### config.mk
export PLATFORM = ihp-sg13g2
export DESIGN_NAME = id_hazard_ctrl
export DESIGN_NICKNAME = d
export VERILOG_FILES = /design/src/rtl/id_hazard_ctrl_pkg.sv /design/src/rtl/id_hazard_ctrl_scoreboard.sv /design/src/rtl/id_hazard_ctrl.sv
export SDC_FILE = /design/constraint.sdc
export NUM_CORES = 1
export LEC_CHECK = 0
export ABC_AREA = 1
export BUFFER_PORTS_ARGS = -buffer_cell sg13g2_buf_2
export CAP_MARGIN = 15
export CORE_MARGIN = 22
export CORE_UTILIZATION = 47
export CTS_BUF_LIST = sg13g2_buf_8
export DETAILED_ROUTE_END_ITERATION = 7
export HOLD_SLACK_MARGIN = 0.03
export PLACE_DENSITY = 0.7
export SYNTH_ARGS = -nofsm -noshare
export SYNTH_HDL_FRONTEND = slang
export SYNTH_SLANG_ARGS = --single-unit
### constraint.sdc
create_clock -name clk -period 2.7 [get_ports clk]
set_input_delay 0.135 -clock clk [delete_from_list [all_inputs] [get_ports clk]]
set_output_delay 0.135 -clock clk [all_outputs]
set_load 0.02 [all_outputs]
### src/rtl/id_hazard_ctrl_pkg.sv
// Shared types for the ID-stage hazard controller: forward-select encoding and scoreboard slot.
package id_hazard_ctrl_pkg;

  localparam int unsigned SLOT_RD_W = 5;

  typedef enum logic [1:0] {
    FWD_NONE   = 2'b00,
    FWD_EX_MEM = 2'b01,
    FWD_MEM_WB = 2'b10
  } fwd_sel_type;

  typedef struct packed {
    logic                 valid;
    logic [SLOT_RD_W-1:0] rd;
    logic                 is_load;
  } hazard_slot_type;

  // Youngest producer wins: the EX-slot match takes precedence over the MEM-slot match.
  function automatic fwd_sel_type fwd_pick(input logic ex_match, input logic mem_match);
    if (ex_match)       return FWD_EX_MEM;
    else if (mem_match) return FWD_MEM_WB;
    else                return FWD_NONE;
  endfunction

endpackage

### src/rtl/id_hazard_ctrl_scoreboard.sv
// EX/MEM destination scoreboard: shifts on every non-frozen edge, accepts a bubble or the ID
// instruction into EX, and reports per-source matches against both slots.
module hazard_scoreboard
  import id_hazard_ctrl_pkg::*;
#(
  parameter int unsigned REG_ADDR_W = 5
) (
  input  logic                  clk,
  input  logic                  rstn,
  input  logic                  freeze,
  input  logic                  bubble,
  input  logic                  id_valid,
  input  logic [REG_ADDR_W-1:0] id_rs1,
  input  logic [REG_ADDR_W-1:0] id_rs2,
  input  logic                  id_rs1_used,
  input  logic                  id_rs2_used,
  input  logic [REG_ADDR_W-1:0] id_rd,
  input  logic                  id_reg_write,
  input  logic                  id_is_load,
  output logic                  ex_is_load,
  output logic                  ex_rs1_match,
  output logic                  ex_rs2_match,
  output logic                  mem_rs1_match,
  output logic                  mem_rs2_match
);

  hazard_slot_type ex_slot;
  hazard_slot_type mem_slot;
  hazard_slot_type new_entry;

  // Only real writes to a non-zero register occupy a slot, so x0 can never match.
  always_comb begin
    new_entry         = '0;
    new_entry.valid   = !bubble && id_reg_write && (id_rd != '0);
    new_entry.rd      = SLOT_RD_W'(id_rd);
    new_entry.is_load = id_is_load;
  end

  always_ff @(posedge clk or negedge rstn) begin
    if (!rstn) begin
      ex_slot  <= '0;
      mem_slot <= '0;
    end else if (!freeze) begin
      mem_slot <= ex_slot;
      ex_slot  <= new_entry;
    end
  end

  assign ex_is_load    = ex_slot.is_load;
  assign ex_rs1_match  = id_valid && id_rs1_used && ex_slot.valid  && (ex_slot.rd  == SLOT_RD_W'(id_rs1));
  assign ex_rs2_match  = id_valid && id_rs2_used && ex_slot.valid  && (ex_slot.rd  == SLOT_RD_W'(id_rs2));
  assign mem_rs1_match = id_valid && id_rs1_used && mem_slot.valid && (mem_slot.rd == SLOT_RD_W'(id_rs1));
  assign mem_rs2_match = id_valid && id_rs2_used && mem_slot.valid && (mem_slot.rd == SLOT_RD_W'(id_rs2));

endmodule

### src/rtl/id_hazard_ctrl.sv
// ID-stage hazard/sequencing controller: stall, flush and bubble control plus counters.
// Define ID_HAZARD_FORWARD_EN to build the forwarding selects (stall only on load-use).
module id_hazard_ctrl
  import id_hazard_ctrl_pkg::*;
#(
  parameter int unsigned REG_ADDR_W = 5,
  parameter int unsigned CNT_W      = 32
) (
  input  logic                  clk,
  input  logic                  rstn,
  input  logic                  id_valid,
  input  logic [REG_ADDR_W-1:0] id_rs1,
  input  logic [REG_ADDR_W-1:0] id_rs2,
  input  logic                  id_rs1_used,
  input  logic                  id_rs2_used,
  input  logic [REG_ADDR_W-1:0] id_rd,
  input  logic                  id_reg_write,
  input  logic                  id_is_load,
  input  logic                  ex_mispredict,
  input  logic                  mem_stall,
  output logic                  stall_pc,
  output logic                  bubble_ex,
  output logic                  flush_id,
  output logic [1:0]            fwd_a_sel,
  output logic [1:0]            fwd_b_sel,
  output logic [CNT_W-1:0]      stall_cnt,
  output logic [CNT_W-1:0]      flush_cnt
);

`ifdef ID_HAZARD_FORWARD_EN
  localparam bit FULL_INTERLOCK = 1'b0;
`else
  localparam bit FULL_INTERLOCK = 1'b1;
`endif

  logic ex_is_load;
  logic ex_rs1_match, ex_rs2_match;
  logic mem_rs1_match, mem_rs2_match;
  logic hazard;

  hazard_scoreboard #(.REG_ADDR_W(REG_ADDR_W)) u_scoreboard (
    .clk          (clk),
    .rstn         (rstn),
    .freeze       (mem_stall),
    .bubble       (bubble_ex || !id_valid),
    .id_valid     (id_valid),
    .id_rs1       (id_rs1),
    .id_rs2       (id_rs2),
    .id_rs1_used  (id_rs1_used),
    .id_rs2_used  (id_rs2_used),
    .id_rd        (id_rd),
    .id_reg_write (id_reg_write),
    .id_is_load   (id_is_load),
    .ex_is_load   (ex_is_load),
    .ex_rs1_match (ex_rs1_match),
    .ex_rs2_match (ex_rs2_match),
    .mem_rs1_match(mem_rs1_match),
    .mem_rs2_match(mem_rs2_match)
  );

  // With forwarding only a load in EX blocks; a full interlock blocks on any EX/MEM producer.
  assign hazard = ((ex_rs1_match || ex_rs2_match) && (ex_is_load || FULL_INTERLOCK)) ||
                  ((mem_rs1_match || mem_rs2_match) && FULL_INTERLOCK);

  // Priority: mem_stall > ex_mispredict > hazard > advance.
  always_comb begin
    stall_pc  = 1'b0;
    bubble_ex = 1'b0;
    flush_id  = 1'b0;
    if (mem_stall) begin
      stall_pc = 1'b1;
    end else if (ex_mispredict) begin
      flush_id  = 1'b1;
      bubble_ex = 1'b1;
    end else if (hazard) begin
      stall_pc  = 1'b1;
      bubble_ex = 1'b1;
    end
  end

  always_ff @(posedge clk or negedge rstn) begin
    if (!rstn) begin
      stall_cnt <= '0;
      flush_cnt <= '0;
    end else if (!mem_stall) begin
      if (ex_mispredict)  flush_cnt <= flush_cnt + CNT_W'(1);
      else if (hazard)    stall_cnt <= stall_cnt + CNT_W'(1);
    end
  end

`ifdef ID_HAZARD_FORWARD_EN
  fwd_sel_type fwd_a_q, fwd_b_q;

  // Selects follow the instruction into EX; a bubble carries no operands.
  always_ff @(posedge clk or negedge rstn) begin
    if (!rstn) begin
      fwd_a_q <= FWD_NONE;
      fwd_b_q <= FWD_NONE;
    end else if (!mem_stall) begin
      if (bubble_ex) begin
        fwd_a_q <= FWD_NONE;
        fwd_b_q <= FWD_NONE;
      end else begin
        fwd_a_q <= fwd_pick(ex_rs1_match, mem_rs1_match);
        fwd_b_q <= fwd_pick(ex_rs2_match, mem_rs2_match);
      end
    end
  end

  assign fwd_a_sel = fwd_a_q;
  assign fwd_b_sel = fwd_b_q;
`else
  assign fwd_a_sel = FWD_NONE;
  assign fwd_b_sel = FWD_NONE;
`endif

endmodule

Yosys cells after proc, flatten, opt, wreduce, memory -nomap -nowiden
Index checks and enable logic that the tools add are counted.
{ "totals": {"ff_bits": 76, "latchBits": 0, "mem_bits_rw": 0, "mem_bits_ro": 0, "in_bits": 24, "out_inout_bits": 71, "n_memories": 0} }
{ "classes": {"addsub": 2, "mul": 0, "n_div": 0, "n_lt_le_gt_ge": 0, "n_eq_ne": 4, "shifts": 0, "mux": 7, "bitwise_logic": 2, "reduce_logical": 21} }
{ "ops": {"columns": ["cell", "n"], "rows": [
  ["$add 32x1->32 const B", 2],
  ["$eq 5x5->1", 4],
  ["$logic_and 1x1->1", 12],
  ["$mux 1", 7],
  ["$reduce_bool 5->1", 1],
  ["$logic_or 1x1->1", 4],
  ["$reduce_and 3->1", 1],
  ["$logic_not 1->1", 2],
  ["$not 1->1", 2],
  ["$reduce_and 2->1", 1]
]} }

Logic depth before layout (Yosys ltp)
Gate-level depths: netlist of the first run.
{ "depth": {"word_depth": 12, "mapped_depth": 19} }

Modules after synthesis
A second synthesis of the first run with hierarchy kept.
{ "unflattened": {"hier_cells": 404, "hier_area_um2": 6960.0} }
{ "by_module_without_submodules": {"columns": ["module", "n_inst", "cells_per_inst", "area_each_um2"], "rows": [
  ["id_hazard_ctrl", 1, 283, 5287.2],
  ["hazard_scoreboard", 1, 121, 1672.9]
]} }

Least setup slack after synthesis of the first run
No wires, ideal clock.
{ "synth_timing": {"path_kind": "register to register", "start": "register flush_cnt[0]", "end": "register flush_cnt[30]", "setup_time_ns": 0.118, "t_arrival_ns": 2.256, "required_ns": 2.582, "slack_ns": 0.325, "stages_incl_launch_ff": 13, "path_buffers": 0, "synth_period_minus_slack_ns": 2.375, "path_cell_list": "dfrbpq_1 > nand3_1 > nor3_2 > nand4_1 > nor3_2 > nand4_1 > nor3_2 > nand4_1 > nor3_2 > nand4_1 > nor3_2 > nand3_1 > nor2b_1"} }
{ "synth_between": {"elab_chain_cells": 1} }
{ "synth_rtl": {"columns": ["element", "line", "rtl"], "rows": [
  ["from (decl)", "id_hazard_ctrl.sv:27", "output logic [CNT_W-1:0] flush_cnt"],
  ["from (signal assigned)", "id_hazard_ctrl.sv:86", "if (ex_mispredict) flush_cnt <= flush_cnt + CNT_W'(1);"],
  ["$add 32x1->32", "id_hazard_ctrl.sv:86", null]
]} }
No other way between the ends.
A chain may end at the register's enable or synchronous reset.

Worst setup path in the final report of the first run
{ "layout_timing": {"start": "register stall_cnt[0]", "end": "register stall_cnt[30]"} }
{ "layout_between": {"elab_chain_cells": 1} }
{ "layout_rtl": {"columns": ["element", "line", "rtl"], "rows": [
  ["from (decl)", "id_hazard_ctrl.sv:26", "output logic [CNT_W-1:0] stall_cnt,"],
  ["from (signal assigned)", "id_hazard_ctrl.sv:87", "else if (hazard) stall_cnt <= stall_cnt + CNT_W'(1);"],
  ["$add 32x1->32", "id_hazard_ctrl.sv:87", null]
]} }
No other way between the ends.

==> results of run 1 <==
-- cells by family (layout without fill, tap and decap cells) --
group	count (synthesis)	count (layout)	synth area share
AO/OA/AOI/OAI	34	34	0.0481
AND/OR/NAND/NOR	149	149	0.201
other	1	4	0.00111
multiplexers	2	2	0.00556
flip-flops	76	76	0.570
buffers and inverters	53	184	0.0470
XOR/XNOR	57	57	0.127
-- registers in the layout, summed over array words and instances, names as in the netlist --
register	flops
stall_cnt	32
flush_cnt	32
u_scoreboard.mem_slot	6
u_scoreboard.ex_slot	6
-- layer usage --
metal	track usage	vias to the layer above	wire length (µm)
Metal1	-	1515	-
Metal2	0.171	1208	6860
Metal3	0.0954	22	5000
Metal4	0	0	159
Metal5	0	-	0
-- Yosys cell counts --
cell / instances
xor2_1: 16
nor2_1: 24
nor4_1: 4
a22oi_1: 1
mux2_1: 2
and3_1: 2
nand2_2: 1
a21o_1: 1
nand4_1: 11
nor2b_1: 21
dfrbpq_1: 76
a21oi_1: 17
nand2b_1: 2
inv_1: 45
nor3_2: 7
nand3_1: 18
inv_4: 1
buf_1: 7
nor3_1: 13
o21ai_1: 15
xnor2_1: 41
nand2_1: 45
tielo: 1
and2_1: 1
-- worst max-delay path: cells and delay by family (launching register included) --
kind / cells / cell delay [ns]
simple gates: 18 / 1.79
buf+inv: 3 / 0.28
flops: 1 / 0.21
-- power by group through the flow --
stage | Combinational (mW) | Clock [mW] | Sequential, mW
finish | 0.215 | 0.749 | 1.63
global route | 0.237 | 0.809 | 1.64
CTS | 0.221 | 0.766 | 1.63
detailed placement | 0.220 | 0 | 1.65
global placement | 0.216 | 0 | 1.65
floorplan | 0.0884 | 0 | 1.67
-- path summary, 6_finish.rpt --
path / cells after the start / to / slack (ns)
min in group asynchronous: 1 / flush_cnt[11] / 0.14
worst min-delay path: 3 / u_scoreboard.ex_slot[2] / 0.1
max in group asynchronous: 4 / stall_cnt[25] / 1.76
worst min register to register: 1 / stall_cnt[1] / 0.28
worst max register to register: 21 / stall_cnt[30] / 0.30
worst max-delay path: 21 / stall_cnt[30] / 0.30
-- stage by stage --
step | std cells | area, µm²
2_1_floorplan | 375 | 6550
3_3_place_gp | 477 | 7450
3_5_place_dp | 477 | 7450
4_1_cts | 498 | 7870
5_1_grt | 506 | 7940
6_report | 506 | 7940
-- final cells by class --
| cell class | instances | share of cell area |
|---|---|---|
| clock buffer | 17 | 0.0505 |
| clock inverter | 4 | 0.00274 |
| inverter | 46 | 0.0322 |
| multi-input combinational | 242 | 0.314 |
| sequential | 76 | 0.469 |
| tie | 4 | 0.00366 |
| timing repair buffer | 117 | 0.128 |
-- repair_timing --
action,CTS,global route
setup endpoints to repair,0,9
gates resized for setup,0,0
setup buffers,0,8
hold endpoints to repair,0,0
==> key figures, run 1 <==
Clocking
  • CTS H-tree lvls: 4
  • Clock root cell: buf_8
  • Clk pin slew, worst setup/hold paths: approximately 0.03 ns
  • Hold_buf cts: 0
  • Worst-Skew Late Latency: about 0.22 ns
  • CTS sink count: 76
  • Clk buf depth: 2
  • CTS Buf Count: 17
  • CTS tree: built

Route
  • DR WL/cell: around 24 µm
  • Via Count: 2745
  • Drt total wl: about 12 mm
  • DRT Pass-1 Iters: 4
  • DRT iter0 DRCs: 99
  • Final ANT Viol Nets: 0
  • DRC Markers: 0
  • Via-to-Cell Ratio: 5.42

Power
  • Clock share of power: 0.288
  • VDD IR max: around 0.003 V
  • Combinational Power Share: 0.083
  • Lkg Pwr: approximately 380 nW
  • Net switching power figure: 456 µW
  • Design internal power: ~2.1 mW
  • PwrDens: about 330 mW/mm²
  • Sw Share: 0.176
  • Overall power: approximately 2.6 mW
  • Flop pwr share: 0.629

Die
  • Core ar.: ~0.013 mm²
  • Row count: 30
  • Die width: 162 µm
  • I/O pins: 95
  • Die height: around 160 µm
  • TAP cells: 0
  • Initial core utilization: 0.490
  • Die area: 0.0262 mm²

Run
  • Max-Cap Viols: 0

Finish
  • Most frequent cells in the layout: buf_2 (91), dfrbpq_1 (76), inv_1 (49)
  • Antenna cells: 0
  • NumNets Final: 528
  • Area Overhead vs Synth: 21.6%
  • Sequential Area: between 0.003 and 0.004 mm²
  • Share of cells above drive strength 1: 0.231
  • Most common cell after layout, fill and taps aside: buf_2
  • Multi-input gate area: ~0.0025 mm²
  • Fill cell count: between 700 and 800
  • Fin util: 0.595

Min path
  • Worst hold path class: input port to register
  • Hold path startpoint: id_rd[1]

Critical path
  • Most Frequent Cell on Critical Path: nand2_1
  • FF-to-FF Start: stall_cnt[0]
  • Crit-path max cell delay: 0.21 ns
  • CP required: roughly 2.8 ns
  • Max Fanout on Critical Path: 5
  • Crit start category: register
  • Critical-path cell list: nand2_1, inv_1, nand2_1, nor2b_1, nand2_1, nor2_1, nand2_1, nor2b_1, nand2_1, nor2b_1, nand2_1, nor3_1, nand4_1, buf_2, nor3_2, nand4_1, buf_1, nor3_2, nand2_1, nand2_1, nand2_1
  • Crit. End Element: register
  • Critical Path AT: 2.51 ns
  • Setup CP Type: register to register
  • Slowest CP cell: dfrbpq_1
  • Crit path from: stall_cnt[0]

Placement
  • Port bufs: just under 90
  • Placer Congestion: about 0.50
  • Pre-CTS setup slack: 0.286 ns
  • Post-detail-place hpwl: about 9.6 mm

GRT
  • Initial antenna violation count: 0
  • Vias in the first global route: 2906
  • Remaining Overflow, GRT: 0
  • First-pass GRT wire length: 18.8 mm
  • Pin count of the biggest net entering global routing: 17
  • Overall Global Routing Usage: 0.0642

Synthesis
  • Ys Warns: 1
  • Post-synthesis sequential area ratio: 0.570
  • Library cells used by synthesis: 24
  • Cell taking the most area after synthesis: dfrbpq_1
  • Avg Synthesized Cell Area: roughly 18 µm²
  • Mapped cell area: about 0.0065 mm²
  • Synth area leaders: dfrbpq_1 (57%), xnor2_1 (9.1%), nand2_1 (5.0%)
  • Top cell type's share of synthesized area: 0.570
  • FF+latch count, synth: 76
  • Cells after synthesis: around 370

STA
  • Worst hold slack: between 0.09 and 0.1 ns
  • Worst relative slew slack: 0.892
  • Max Transition Viols Final: 0
  • F_max: between 400 and 500 MHz
  • Endpoints failing setup: 0
  • Worst Slack Setup Final: ~0.3 ns
  • Final setup TNS: 0 ns
  • Final Skew: 0.00441 ns
  • Tmin final: between 2 and 2.5 ns
  • Slew @ Worst Pin: between 0.2 and 0.3 ns
  • Max-fanout violation count: 1
  • Period utilisation layout: 0.889
  • Final Hold Viols: 0

Outcome
  • Status: finished with violations
  • Failing checks: fanout limit
(Power assumes the default switching activity.)
==> run 2: changes to the inputs <==
--- a/config.mk
+++ b/config.mk
@@ -14,6 +14,7 @@
 export DETAILED_ROUTE_END_ITERATION = 7
 export HOLD_SLACK_MARGIN = 0.03
 export PLACE_DENSITY = 0.7
+export SETUP_SLACK_MARGIN = 0.4
 export SYNTH_ARGS = -nofsm -noshare
 export SYNTH_HDL_FRONTEND = slang
 export SYNTH_SLANG_ARGS = --single-unit
==> key figures, run 2 (synthesis results as in run 1) <==
STA
  • Max Transition Viols Final: 0 (unchanged)
  • RSZ-0062 raised after global routing: no
  • Final Hold Viols: 0 (unchanged)
  • Final Skew: 0.00363 ns (-0.000774 ns)
  • Max-fanout violation count: 1 (unchanged)
  • Final setup TNS: 0 ns (unchanged)
  • Worst Slack Setup Final: 0.436 ns (+0.136 ns)
  • Period utilisation layout: 0.839 (-0.0504)
  • Slew @ Worst Pin: 0.297 ns (+0.0252 ns)
  • F_max: 442 MHz (+6.0%)
  • Worst relative slew slack: 0.881 (-0.0100)
  • Tmin final: 2.26 ns (-0.136 ns)
  • Endpoints failing setup: 0 (unchanged)

Power
  • Design internal power: 2.17 mW (+1.1%)
  • Combinational Power Share: 0.086 (+0.003)
  • Lkg Pwr: 359 nW (-5.6%)
  • Clock share of power: 0.295 (+0.007)
  • Overall power: 2.65 mW (+1.9%)
  • VDD IR max: 0.00343 V (+12%)
  • Flop pwr share: 0.619 (-0.010)
  • Sw Share: 0.182 (+0.00656)
  • Net switching power figure: 482 µW (+5.7%)
  • PwrDens: 319 mW/mm² (-2.4%)

Critical path
  • Critical Path AT: 2.37 ns (-0.14 ns)
  • Crit-path max cell delay: 0.21 ns (about the same)
  • CP required: 2.80 ns (about the same)
  • Most Frequent Cell on Critical Path: nor3_2
  • Critical-path cell list: nand3_1, nor3_2, nand4_1, nor3_2, nand4_1, nor3_2, nand4_1, nor3_2, nand4_1, nor3_2, buf_1, xor2_1
  • Max Fanout on Critical Path: 5 (unchanged)
  • Crit start category: register
  • Crit. End Element: register
  • Setup CP Type: register to register
  • Slowest CP cell: nand4_1

Finish
  • Multi-input gate area: 0.00254 mm² (+1.9%)
  • Sequential Area: 0.00374 mm² (+0.34%)
  • Most common cell after layout, fill and taps aside: buf_2
  • Antenna cells: 0 (unchanged)
  • Final instance area: 0.00829 mm² (+4.5%)
  • Largest regs: flush_cnt x32, stall_cnt x32
  • Area Overhead vs Synth: 27.0%
  • Fill cell count: 711 (-1.7%)
  • NumNets Final: 559 (+5.9%)
  • Share of cells above drive strength 1: 0.250 (+0.0188)
  • Most frequent cells in the layout: buf_2 (90), dfrbpq_1 (69), inv_1 (58)

Min path
  • Worst hold path class: input port to register

Route
  • DRC Markers: 0 (unchanged)
  • DR WL/cell: 23.4 µm (-1.5%)
  • DRT Pass-1 Iters: 4 (unchanged)
  • Via Count: 2944 (+7.2%)
  • DRT iter0 DRCs: 127 (+28%)
  • Drt total wl: 12.8 mm (+6.6%)
  • Via-to-Cell Ratio: 5.37 (-0.97%)
  • Final ANT Viol Nets: 0 (unchanged)

Die
  • I/O pins: 95 (unchanged)
  • Die area: 0.0262 mm² (unchanged)
  • Die height: 162 µm (unchanged)
  • Row count: 30 (unchanged)
  • Initial core utilization: 0.490 (unchanged)
  • Die width: 162 µm (unchanged)
  • TAP cells: 0 (unchanged)
  • Core ar.: 0.0133 mm² (unchanged)

Placement
  • Port bufs: 89 (unchanged)
  • Post-detail-place hpwl: 9.70 mm (+1.2%)
  • Pre-CTS setup slack: 0.217 ns (-0.0697 ns)
  • Placer Congestion: 0.514 (+2.0%)
  • Post-DP Area: 0.00746 mm² (about the same)

Clocking
  • Clock root cell: buf_8
  • CTS H-tree lvls: 4 (unchanged)
  • Worst-Skew Late Latency: 0.22 ns (about the same)
  • Clk pin slew, worst setup/hold paths: 0.03 ns (about the same)
  • CTS sink count: 76 (unchanged)
  • CTS tree: built
  • CTS Buf Count: 17 (unchanged)
  • Clk buf depth: 2 (unchanged)
  • Hold_buf cts: 0 (unchanged)

GRT
  • Initial antenna violation count: 0 (unchanged)
  • Remaining Overflow, GRT: 0 (unchanged)
  • Vias in the first global route: 2963 (+2.0%)
  • Overall Global Routing Usage: 0.0646 (+0.000379)
  • First-pass GRT wire length: 19.0 mm (+0.80%)
  • Pin count of the biggest net entering global routing: 17 (unchanged)

Run
  • Max-Cap Viols: 0 (unchanged)

Outcome
  • Failing checks: fanout limit
  • Status: finished with violations
## run 2: changes by cell type in the layout (fill, tap and decap cells not counted), sizes merged
cell and change:
inv +11, buf +31
## run 2: layout make-up
cell class | instances | area share
sequential | 76 | 0.451
timing repair buffer | 148 | 0.150
clock buffer | 17 | 0.0484
clock inverter | 15 | 0.00985
tie | 4 | 0.00350
multi-input combinational | 242 | 0.306
inverter | 46 | 0.0313
## run 2: worst paths after layout
kind,end,cells after the start,slack [ns],start
max in group asynchronous,stall_cnt[16],4,1.84,rstn
min in group asynchronous,flush_cnt[11],1,0.14,rstn
hold / removal,u_scoreboard.ex_slot[5],3,0.09,id_rd[4]
setup / recovery,flush_cnt[29],12,0.44,flush_cnt[2]
hold reg to reg,stall_cnt[1],1,0.28,stall_cnt[1]
setup reg to reg,flush_cnt[29],12,0.44,flush_cnt[2]
## run 2: power by group through the flow
stage | combinational [mW] | sequential (mW) | clock (mW)
final | 0.227 | 1.64 | 0.781
after global routing | 0.249 | 1.65 | 0.840
after CTS | 0.220 | 1.64 | 0.795
after detailed placement | 0.218 | 1.65 | 0
after global placement | 0.215 | 1.65 | 0
after floorplan | 0.0886 | 1.68 | 0
## run 2: layer usage
metal,vias up,GRT usage,wire [µm]
Metal5,-,0,0
Metal4,0,0,123
Metal3,35,0.0928,5010
Metal2,1312,0.176,7680
Metal1,1597,-,-
## run 2: repair_timing
item                       4_1_cts  5_1_grt
setup buffers                   16       24
resized for setup                0       16
pin swaps                        6        9
gates cloned                     0        0
setup endpoints to repair       12       19
## run 2: worst max-delay path: cells and delay by family, from the launching register on
| kind | cells | cell delay (ns) |
|---|---|---|
| flops | 1 | 0.19 |
| xor+xnor | 1 | 0.09 |
| buf+inv | 1 | 0.12 |
| simple gates | 10 | 1.74 |
## run 2: through the flow
step / hold slack [ns] / cells / util
floorplan: 0.232 / 375 / -
global placement: 0.278 / 476 / 0.559
detailed placement: 0.279 / 476 / 0.559
CTS: 0.0827 / 524 / 0.604
global route: 0.0800 / 548 / 0.622
finish: 0.0948 / 548 / 0.622
